[src/rtl/naneye_frame_ctrl.sv]
// Line/frame sequencer between the NanEye pixel deserializer and the output
// register stage. It counts pixels per line and lines per frame, checks them
// against the configured geometry, and produces registered pixel data with a
// load strobe, H/V sync windows, a frame counter and sticky error flags.
// A malformed frame is dropped, and the block resynchronises on the next
// FRAME_SYNC.

module naneye_frame_ctrl #(
    parameter int D_WIDTH = 10,
    parameter int COLS    = 250,
    parameter int ROWS    = 250,
    parameter int COL_W   = 8,
    parameter int ROW_W   = 8
) (
    input  logic               CLOCK,
    input  logic               RESET,
    input  logic               ENABLE,
    input  logic [D_WIDTH-1:0] PAR_IN,
    input  logic               PAR_EN,
    input  logic               LINE_END,
    input  logic               FRAME_SYNC,
    input  logic               ERR_CLR,
    output logic [D_WIDTH-1:0] PAR_OUT,
    output logic               PIX_LOAD,
    output logic               H_SYNC,
    output logic               V_SYNC,
    output logic               FRAME_DONE,
    output logic [15:0]        FRAME_CNT,
    output logic               LINE_ERR,
    output logic               FRAME_ERR
);

    localparam logic [COL_W-1:0] COLS_C = COL_W'(COLS);
    localparam logic [ROW_W-1:0] ROWS_C = ROW_W'(ROWS);

    typedef enum logic [1:0] {
        IDLE    = 2'd0,
        WAIT_FS = 2'd1,
        ACTIVE  = 2'd2
    } state_t;

    state_t               state_q, state_d;
    logic [COL_W-1:0]     pix_cnt_q, pix_cnt_d;
    logic [ROW_W-1:0]     row_cnt_q, row_cnt_d;
    logic                 ovf_q, ovf_d;
    logic [D_WIDTH-1:0]   par_out_q, par_out_d;
    logic                 pix_load_q, pix_load_d;
    logic                 h_sync_q, h_sync_d;
    logic                 v_sync_q, v_sync_d;
    logic                 frame_done_q, frame_done_d;
    logic [15:0]          frame_cnt_q, frame_cnt_d;
    logic                 line_err_q, line_err_d;
    logic                 frame_err_q, frame_err_d;

    // Line-evaluation helpers: the pixel count and overflow flag as they stand
    // after the current cycle's pixel, so a pixel coincident with LINE_END is
    // counted before the line is judged.
    logic [COL_W-1:0]     pix_next;
    logic                 ovf_next;
    logic [ROW_W-1:0]     row_inc;
    logic                 line_err_set;
    logic                 frame_err_set;

    // Next-state and registered-output logic for the sequencer.
    always_comb begin
        state_d       = state_q;
        pix_cnt_d     = pix_cnt_q;
        row_cnt_d     = row_cnt_q;
        ovf_d         = ovf_q;
        par_out_d     = par_out_q;
        pix_load_d    = 1'b0;
        h_sync_d      = h_sync_q;
        v_sync_d      = v_sync_q;
        frame_done_d  = 1'b0;
        frame_cnt_d   = frame_cnt_q;
        pix_next      = pix_cnt_q;
        ovf_next      = ovf_q;
        row_inc       = row_cnt_q + ROW_W'(1);
        line_err_set  = 1'b0;
        frame_err_set = 1'b0;

        if (!ENABLE) begin
            state_d   = IDLE;
            pix_cnt_d = '0;
            row_cnt_d = '0;
            ovf_d     = 1'b0;
            h_sync_d  = 1'b0;
            v_sync_d  = 1'b0;
        end else begin
            case (state_q)
                IDLE: begin
                    state_d   = WAIT_FS;
                    pix_cnt_d = '0;
                    row_cnt_d = '0;
                    ovf_d     = 1'b0;
                    h_sync_d  = 1'b0;
                    v_sync_d  = 1'b0;
                end

                WAIT_FS: begin
                    if (FRAME_SYNC) begin
                        state_d   = ACTIVE;
                        pix_cnt_d = '0;
                        row_cnt_d = '0;
                        ovf_d     = 1'b0;
                        h_sync_d  = 1'b0;
                        v_sync_d  = 1'b1;
                    end
                end

                ACTIVE: begin
                    if (FRAME_SYNC) begin
                        // A sync after any progress means the previous frame was cut short.
                        if ((row_cnt_q != '0) || (pix_cnt_q != '0)) begin
                            frame_err_set = 1'b1;
                        end
                        pix_cnt_d = '0;
                        row_cnt_d = '0;
                        ovf_d     = 1'b0;
                        h_sync_d  = 1'b0;
                        v_sync_d  = 1'b1;
                    end else begin
                        if (PAR_EN) begin
                            if (pix_cnt_q < COLS_C) begin
                                par_out_d  = PAR_IN;
                                pix_load_d = 1'b1;
                                pix_next   = pix_cnt_q + COL_W'(1);
                                if (pix_cnt_q == '0) begin
                                    h_sync_d = 1'b1;
                                end
                            end else begin
                                ovf_next = 1'b1;
                            end
                        end
                        pix_cnt_d = pix_next;
                        ovf_d     = ovf_next;

                        if (LINE_END) begin
                            h_sync_d  = 1'b0;
                            pix_cnt_d = '0;
                            ovf_d     = 1'b0;
                            if ((pix_next != COLS_C) || ovf_next) begin
                                line_err_set = 1'b1;
                                v_sync_d     = 1'b0;
                                row_cnt_d    = '0;
                                state_d      = WAIT_FS;
                            end else if (row_inc == ROWS_C) begin
                                frame_done_d = 1'b1;
                                frame_cnt_d  = frame_cnt_q + 16'd1;
                                v_sync_d     = 1'b0;
                                row_cnt_d    = '0;
                                state_d      = WAIT_FS;
                            end else begin
                                row_cnt_d = row_inc;
                            end
                        end
                    end
                end

                default: begin
                    state_d = IDLE;
                end
            endcase
        end

        // Sticky flags: a clear request loses to an error raised in the same cycle.
        line_err_d  = (line_err_q  & ~ERR_CLR) | line_err_set;
        frame_err_d = (frame_err_q & ~ERR_CLR) | frame_err_set;
    end

    // State and output registers, all cleared asynchronously by RESET.
    always_ff @(posedge CLOCK or posedge RESET) begin
        if (RESET) begin
            state_q      <= IDLE;
            pix_cnt_q    <= '0;
            row_cnt_q    <= '0;
            ovf_q        <= 1'b0;
            par_out_q    <= '0;
            pix_load_q   <= 1'b0;
            h_sync_q     <= 1'b0;
            v_sync_q     <= 1'b0;
            frame_done_q <= 1'b0;
            frame_cnt_q  <= '0;
            line_err_q   <= 1'b0;
            frame_err_q  <= 1'b0;
        end else begin
            state_q      <= state_d;
            pix_cnt_q    <= pix_cnt_d;
            row_cnt_q    <= row_cnt_d;
            ovf_q        <= ovf_d;
            par_out_q    <= par_out_d;
            pix_load_q   <= pix_load_d;
            h_sync_q     <= h_sync_d;
            v_sync_q     <= v_sync_d;
            frame_done_q <= frame_done_d;
            frame_cnt_q  <= frame_cnt_d;
            line_err_q   <= line_err_d;
            frame_err_q  <= frame_err_d;
        end
    end

    assign PAR_OUT    = par_out_q;
    assign PIX_LOAD   = pix_load_q;
    assign H_SYNC     = h_sync_q;
    assign V_SYNC     = v_sync_q;
    assign FRAME_DONE = frame_done_q;
    assign FRAME_CNT  = frame_cnt_q;
    assign LINE_ERR   = line_err_q;
    assign FRAME_ERR  = frame_err_q;

endmodule

[config.mk]
export PLATFORM = asap7
export DESIGN_NAME = naneye_frame_ctrl
export DESIGN_NICKNAME = d
export VERILOG_FILES = /design/src/rtl/naneye_frame_ctrl.sv
export SDC_FILE = /design/constraint.sdc
export NUM_CORES = 1
export LEC_CHECK = 0
export BUFFER_PORTS_ARGS = -buffer_cell BUFx2_ASAP7_75t_R
export CAP_MARGIN = 30
export CELL_PAD_IN_SITES_DETAIL_PLACEMENT = 2
export CELL_PAD_IN_SITES_GLOBAL_PLACEMENT = 2
export CORE_MARGIN = 1.2
export CORE_UTILIZATION = 42
export CORNER = BC
export CTS_CLUSTER_SIZE = 10
export DETAILED_ROUTE_END_ITERATION = 10
export PLACE_DENSITY = 0.95
export RECOVER_POWER = 25
export SLEW_MARGIN = 0
export SYNTH_ARGS = -nofsm -noshare
export SYNTH_HDL_FRONTEND = slang
export SYNTH_SLANG_ARGS = --single-unit
[constraint.sdc]
# times in ps, capacitances in fF
create_clock -name CLOCK -period 630 [get_ports CLOCK]
set_clock_uncertainty 5 [all_clocks]
set_input_delay 31.5 -clock CLOCK [delete_from_list [all_inputs] [get_ports CLOCK]]
set_output_delay 31.5 -clock CLOCK [all_outputs]
set_load 2 [all_outputs]
### Yosys cells after proc, flatten, opt, wreduce, memory -nomap -nowiden

Index checks and enable logic that the tools add are counted.

* register bits: 51
* input bits: 17
* output and inout port bits: 32
* logic and storage cells: 117

* $add $sub $neg: 3
* magnitude comparators: 1
* eq/ne operators: 14
* muxes and demuxes: 67
* bitwise operators: 7
* reduce and logical (&&, ||, !) cells: 13

Operators with widths (number)
* $mux 8: 14
* $pmux 8 s3: 2
* $mux 1: 41
* $ne 5x5->1 const B: 4
* $add 16x1->16 const B: 1
* $add 8x1->8 const B: 2
* $reduce_bool 8->1: 2
* $mux 2: 6
* $reduce_and 5->1: 2
* $ne 3x3->1 const B: 3
* $pmux 1 s3: 3
* $eq 8x8->1 const B: 1
* $logic_not 8->1: 1
* $lt 8x8->1 const B: 1
* $ne 4x4->1 const B: 2
* $ne 8x8->1 const B: 1
* $reduce_and 4->1: 2
* $pmux 2 s3: 1
* $reduce_and 6->1: 1
* $ne 4x1->1 const B: 1
* $not 1->1: 3
* $reduce_and 3->1: 1
* $and 1x1->1: 2
* $eq 2x1->1 const B: 1
* other kinds (5): 7

### Depth between registers and ports, before layout

Gate-level depths: netlist of run 1.

* word-level depth: 14
* gate-level depth with buffers: 8
* depth with buffers taken out: 6

### Least setup slack after synthesis of run 1

Ideal clock, no wire load.

* path kind: register to register
* start point: register pix_cnt_q[4]
* end point: register row_cnt_q[6]
* setup time: 14.8 ps
* data arrival time: 234.1 ps
* data required time: 610.2 ps
* setup slack: 376.0 ps
* stages on the path, launching flop included: 8
* path buffers: 1
* period minus slack after synthesis: 254.0 ps
* path through: DFFASRHQNx1 > OR3x2 > OA211x2 > XOR2x2 > OR4x2 > BUFx6f > OAI21x1 > OA211x2

* cells in the longest elaborated chain, start to end: 13
* elaborated cells between the ends (all ways): 19
* those cells by class: add/sub (1); order compare (1); eq/ne (1); mux (15); reduce/logical (1)

Ends and longest elaborated chain
* from (decl): line 43 `logic [COL_W-1:0] pix_cnt_q, pix_cnt_d;`
* from (signal assigned): line 188 `pix_cnt_q <= pix_cnt_d;`
* $add 8x1->8 / $lt 8x8->1 (equally long branches): line 127, 124
* $mux 8: line 124 `if (pix_cnt_q < COLS_C) begin`
* $mux 8: line 123 `if (PAR_EN) begin`
* $mux 8: line 112 `if (FRAME_SYNC) begin`
* $mux 8: line 90 `case (state_q)`
* $mux 8: line 82 `if (!ENABLE) begin`
* $ne 8x8->1: line 142 `if ((pix_next != COLS_C) || ovf_next) begin`
* $logic_or 1x1->1 (*): line 142
* $mux 8 (*): line 142
* $mux 8 (*): line 138 `if (LINE_END) begin`
* $mux 8 (*): line 112
* $pmux 8 s3 (*): line 90
* $mux 8 (*): line 82
* to (signal assigned): line 189 `row_cnt_q <= row_cnt_d;`
* to (decl): line 44 `logic [ROW_W-1:0] row_cnt_q, row_cnt_d;`

Every way passes the cells marked *; elsewhere a longest branch is shown, timed or not. The select of a mux whose other input is x is not followed.
A chain may end at the register's enable or synchronous reset.

### Worst setup path after layout of run 1

* start point: register pix_cnt_q[1]
* end point: register frame_cnt_q[3] (netlist: FRAME_CNT[3])

* cells in the longest elaborated chain, start to end: 10
* elaborated cells between the ends (all ways): 16
* those cells by class: add/sub (1); order compare (1); eq/ne (1); mux (10); bitwise (1); reduce/logical (2)

Ends and longest elaborated chain
* $add 8x1->8 / $lt 8x8->1 (equally long branches): line 127, 124
* $mux 8: line 124
* $mux 8: line 123
* $mux 8: line 112
* $mux 8: line 90
* $mux 8: line 82
* $ne 8x8->1: line 142
* $logic_or 1x1->1 (*): line 142
* $not 1->1 (no source line) (*)
* $reduce_and 6->1 (no source line) (*)
* to (signal assigned): line 196 `frame_cnt_q <= frame_cnt_d;`
* to (decl): line 51 `logic [15:0] frame_cnt_q, frame_cnt_d;`

Marks and branches as above.

==> results of run 1 <==
==> registers in the layout, indices dropped and copies added (netlist names) <==
signal,cells
row_cnt_q,8
PIX_LOAD,1
H_SYNC,1
PAR_OUT,10
V_SYNC,1
pix_cnt_q,8
FRAME_CNT,16
LINE_ERR,1
ovf_q,1
FRAME_ERR,1
FRAME_DONE,1
state_q,2
==> layer usage <==
layer | share of wire (%) | track usage, % | up-vias
M1 | - | - | 1100
M6 | 0 | 0 | 0
M2 | 38 | 17.2 | 1721
M4 | 6.9 | 2.07 | 37
M5 | 2.5 | 1.73 | 0
M7 | 0 | 0 | -
M3 | 52 | 16.9 | 130
==> Yosys cell counts (all sizes together), types with 4 or more instances <==
cell type	count	area, sq um
DFFASRHQN	51	19.3
INV	49	2.14
XNOR2	18	2.95
OA21	17	1.74
BUF	16	1.52
OR3	16	1.43
OR4	15	1.55
OR2	14	1.22
NOR2	12	1.05
AND3	9	0.787
NAND2	9	0.787
AO21	8	0.700
AND2	7	0.612
OAI21	7	0.816
AND5	6	0.700
AND4	5	0.510
OR5	5	0.583
OA211	4	0.467
OAI22	4	0.583
XOR2	4	0.642
==> what timing repair did <==
| item | in CTS | in global routing |
|---|---|---|
| resized for setup | 0 | 0 |
| hold endpoints to repair | 2 | 0 |
| hold buffers | 1 | 0 |
==> cells by family after synthesis <==
family / count (synthesis) / synth area share [%]
xor gates and xnor gates: 22 / 8.50
AOI/OAI and AO/OA: 50 / 13.9
buffers and inverters: 65 / 8.67
other: 1 / 0.104
and+or+nand+nor: 101 / 23.0
DFF: 51 / 45.8
==> power by group <==
| part | internal [mW] | switching [mW] |
|---|---|---|
| registers | 0.0989 | 0.00539 |
| clock network | 0.0160 | 0.0458 |
| logic | 0.0283 | 0.0329 |
| total | 0.143 | 0.0840 |
==> cell type report <==
type / count / area, sq um / share of cell area, %
Clock buffer: 5 / 0.365 / 0.736
Clock inverter: 3 / 0.539 / 1.09
Inverter: 49 / 2.14 / 4.33
Multi-Input combinational cell: 173 / 19.2 / 38.7
Sequential cell: 51 / 19.3 / 39.0
Tap cell: 72 / 2.10 / 4.24
Tie cell: 51 / 2.23 / 4.50
Timing Repair Buffer: 50 / 3.65 / 7.36
==> stage by stage <==
stage	std cells	setup WS, ps
after global routing	454	329
after global placement	445	348
final	454	333
after floorplan	340	376
after detailed placement	445	343
after CTS	454	336
==> critical path: stages, from the launching register on <==
cell and delay (ps):
DFFASRHQNx1 71, OR2x2 28, OR5x1 40, AO221x1 24, OR4x2 51, OR5x1 40
XNOR2x2 22
==> how the worst max path moves through the flow <==
stage / to / slack [ps] / cells after the start
finish: FRAME_CNT[3]$_DFFE_PP0P_ / 333 / 6
global route: row_cnt_q[3]$_DFFE_PP0P_ / 329 / 6
CTS: FRAME_CNT[3]$_DFFE_PP0P_ / 336 / 6
detailed placement: FRAME_CNT[3]$_DFFE_PP0P_ / 343 / 6
global placement: FRAME_CNT[3]$_DFFE_PP0P_ / 348 / 6
floorplan: row_cnt_q[6]$_DFFE_PP0P_ / 376 / 7
==> flow_summary.toml, run 1 <==
[synthesis]
syn_area_per_cell_sq_um = 0.146
synthCells = 290
async_reset_ff_share_pct = 100
synth_area_sq_um = 42.2
ys_seq_area_share_pct = 45.8
yosys_most_used_dff = "DFFASRHQNx1"
ys_types = 36
yosys_warnings = 1
synth_seq_cells = 51

[placement]
dp_hpwl_um = 733
place.gp.congestion = 0.558
place_area_sq_um = 48.6
port_buffers = 48

[sta]
tightest_slew_ps = 178
tns_ps = 0
drv_slew = 0
holdWs_ps = 2.90
max_freq_mhz = 3370
rsz0062_at_grt = "false"
period_share_pct = 47.2
finalSetupViolations = 0
fin_crit_ps = 297
finalHoldViolCount = 0
max_slew_margin_pct = 44.4

[finish]
final_util_pct = 51.3
synthToLayoutAreaGrowth_pct = 17.3
drive_above_1_share_pct = 31.9
fillers = 656
design_area_sq_um = 49.5
nets = 398
layout_common_cells = "BUFx2 (55), DFFASRHQNx1 (51), TIEHIx1 (51), INVx1 (49), OA21x2 (17)"
final_common_cell = "BUFx2"
diodes = 0

[floorplanning]
die_area_sq_um = 154
die_w_um = 12.4
rows = 36
die_h_um = 12.4
num_io_pins = 49
coreArea_sq_um = 96.6
start_util_pct = 43.7

[global_route]
overflow = 0
grt_pass1_vias = 2967
grt_max_degree = 52
track_usage_pct = 7.82
grt_first_pass_wirelength_mm = 1.55

[power_and_ir_drop]
powerDensity_mw_per_mm2 = 4590
finalPower_uw = 227
leakagePower_nw = 23.5
ir_worst_vdd_mv = 2.01

[clock_tree]
postCtsSetupBuffers = 0
cts_made_buffers = 5
clkTransAtPathRegs_ps = 40
root_buffer = "BUFx2"
htreeDepth = 2
clock-sinks = 51
clockBufferDepth = 2
cts_tree = "built"
clock_latency_ps = 46

[worst_setup_path]
crit_start = "pix_cnt_q[1]$_DFFE_PP0P_"
worstPathMaxFanout = 16
reg2reg_from = "pix_cnt_q[1]$_DFFE_PP0P_"
r2r_slack_ps = 333
worst-setup-path-type = "reg -> reg"
r2r-end = "FRAME_CNT[3]$_DFFE_PP0P_"
cp-end-kind = "register"
required_ps = 658
start_kind = "register"
arrival_ps = 325
rr_worst_depth = 6

[min_path]
whs_path_depth = 2
hold_end = "FRAME_ERR$_DFF_PP0_"
min_from = "FRAME_SYNC"
hold_class = "in -> reg"

[route]
drtPass1Iterations = 3
antenna_left = 0
m4_wirelength_um = 67
wl_m2_um = 372
drt-total-wl_um = 973
wl_m3_um = 508
drt_iter0_markers = 71
num_vias = 2988
drc = 0
wl_per_cell_um = 2.14
viasPerCell = 6.58

[flow_run]
max_cap_violations = 0

[run_status]
outcome = "finished clean"
No activity file was read; power rests on OpenSTA's default activity.
==> run 2: changes to the inputs <==
CORE_UTILIZATION = 39   (was 42)
PLACE_DENSITY = 0.91   (was 0.95)
clock period = 290 ps   (was 630 ps; I/O delays follow)
==> run 2 against run 1 <==
Net effect: worst hold slack got worse by 2.6 ps; design area up 5.8%; highest routed layer unchanged; critical endpoint is now FRAME_CNT[13]$_DFFE_PP0P_; clock power is 140% higher; critical path type unchanged; sequential cell count did not move; global-route usage grew 0.82 points; combinational power up 140%.
==> flow_summary.toml, run 2 (synthesized netlist as in run 1, its figures left out) <==
[run_status]
outcome = "finished clean"

[route]
num_vias = 3356
drc = 0
antenna_left = 0
viasPerCell = 6.79
wl_m2_um = 414
drtPass1Iterations = 3
wl_per_cell_um = 2.49
drt_iter0_markers = 79
wl_m3_um = 696
drt-total-wl_mm = 1.23
m4_wirelength_um = 83

[power_and_ir_drop]
combPwrFrac_pct = 28.0
swShare_pct = 35.2
powerDensity_mw_per_mm2 = 9920
p_seq_share_pct = 43.9
intPower_uw = 337
ir_worst_vdd_mv = 3.64
p_clk_share_pct = 28.1
p_switching_uw = 183
leakagePower_nw = 26.6
finalPower_uw = 520

[finish]
final_cell_count_no_fill = 494
nets = 436
layout_common_cells = "BUFx2 (82), DFFASRHQNx1 (51), TIEHIx1 (51), INVx1 (49), OA21x2 (17)"
final_common_cell = "BUFx2"
drive_above_1_share_pct = 38.1
largest_reg_flops = 16
fillers = 690
diodes = 0
design_area_sq_um = 52.4
synthToLayoutAreaGrowth_pct = 24.1

[floorplanning]
start_util_pct = 41.0
num_io_pins = 49
die_area_sq_um = 164
die_h_um = 12.8
rows = 37
coreArea_sq_um = 103
die_w_um = 12.8

[clock_tree]
clock-sinks = 51
cts_tree = "built"
cts_resized = 0
cts_made_buffers = 5
clockBufferDepth = 2
clock_latency_ps = 45
root_buffer = "BUFx2"
clkTransAtPathRegs_ps = 37
htreeDepth = 2

[sta]
tns_ps = 0
fin_crit_ps = 282
tightest_slew_ps = 174
finalSetupViolations = 0
period_share_pct = 97.4
max_freq_mhz = 3540
max_slew_margin_pct = 45.7
drv_slew = 0
rsz0062_at_grt = "false"
finalHoldViolCount = 0

[placement]
dp.cells = 459
place_area_sq_um = 49.7
dp_hpwl_um = 739
port_buffers = 48
place.gp.congestion = 0.587

[global_route]
grt_max_degree = 52
busiest_layer = "M3"
use_m2_pct = 17.4
track_usage_pct = 8.65
overflow = 0
use_m3_pct = 20.2
grt_first_pass_wirelength_mm = 1.80
grt_pass1_vias = 3239
grt_util_m4_pct = 1.89

[worst_setup_path]
cp-end-kind = "register"
required_ps = 317
start_kind = "register"
arrival_ps = 309
r2r_slack_ps = 8
worst-setup-path-type = "reg -> reg"
worstPathMaxFanout = 16

[flow_run]
max_cap_violations = 0

[min_path]
hold_class = "in -> reg"
## run 2: cell types whose count changed in the layout (fill, tap and decap cells not counted)
cell and delta:
BUFx3 +12, BUFx12 +1, INVx5 -1, CKINVDCx6p67 -1
BUFx2 +27
## run 2: what timing repair did
action,4_1_cts,5_1_grt
hold buffers,18,9
setup buffers,0,0
hold endpoints to repair,32,9
## run 2: final timing paths
path                                             end  depth (start not counted)                      start
min in group asynchronous  FRAME_CNT[15]$_DFFE_PP0P_                          4                      RESET
max in group asynchronous   pix_cnt_q[1]$_DFFE_PP0P_                          4                      RESET
max reg2reg                FRAME_CNT[13]$_DFFE_PP0P_                          6   pix_cnt_q[0]$_DFFE_PP0P_
min reg2reg                FRAME_CNT[12]$_DFFE_PP0P_                          2  FRAME_CNT[12]$_DFFE_PP0P_
min                           PAR_OUT[1]$_DFFE_PP0P_                          4                  PAR_IN[1]
max                        FRAME_CNT[13]$_DFFE_PP0P_                          6   pix_cnt_q[0]$_DFFE_PP0P_
## run 2: power by group through the flow
stage	clock network, mW	registers, mW	logic [mW]
after floorplan	0	0.229	0.0939
after global placement	0	0.232	0.131
after detailed placement	0	0.233	0.134
after CTS	0.142	0.227	0.140
after global routing	0.153	0.230	0.153
final	0.146	0.228	0.146
## run 2: final cells by class
cell class	count	area, sq um	share of cell area (%)
clock buffer	7	0.671	1.28
clock inverter	1	0.0875	0.167
inverter	49	2.14	4.09
multi-input combinational	173	19.2	36.6
sequential	51	19.3	36.9
tap	74	2.16	4.12
tie	51	2.23	4.26
timing repair buffer	88	6.59	12.6
## run 2: metal layers
metal / share of wire [%] / vias up
M7: 0 / -
M6: 0 / 0
M5: 3.2 / 0
M4: 6.7 / 42
M3: 56 / 214
M2: 34 / 1927
M1: - / 1173
## run 2: per-stage QoR
step | hold WS (ps) | utilization (%) | setup slack [ps]
floorplan | 15.8 | - | 36.0
global placement | 28.4 | 48.2 | 19.3
detailed placement | 30.0 | 48.2 | 16.0
CTS | 0.0572 | 50.2 | 10.5
global route | -0.737 | 50.8 | 4.55
finish | 0.284 | 50.8 | 7.60
## run 2: critical path, stage by stage, from the launching register on
cell,delay [ps]
DFFASRHQNx1,64
OR2x2,24
OR5x1,38
AO221x1,25
OR4x2,51
OR5x1,39
XNOR2x2,23
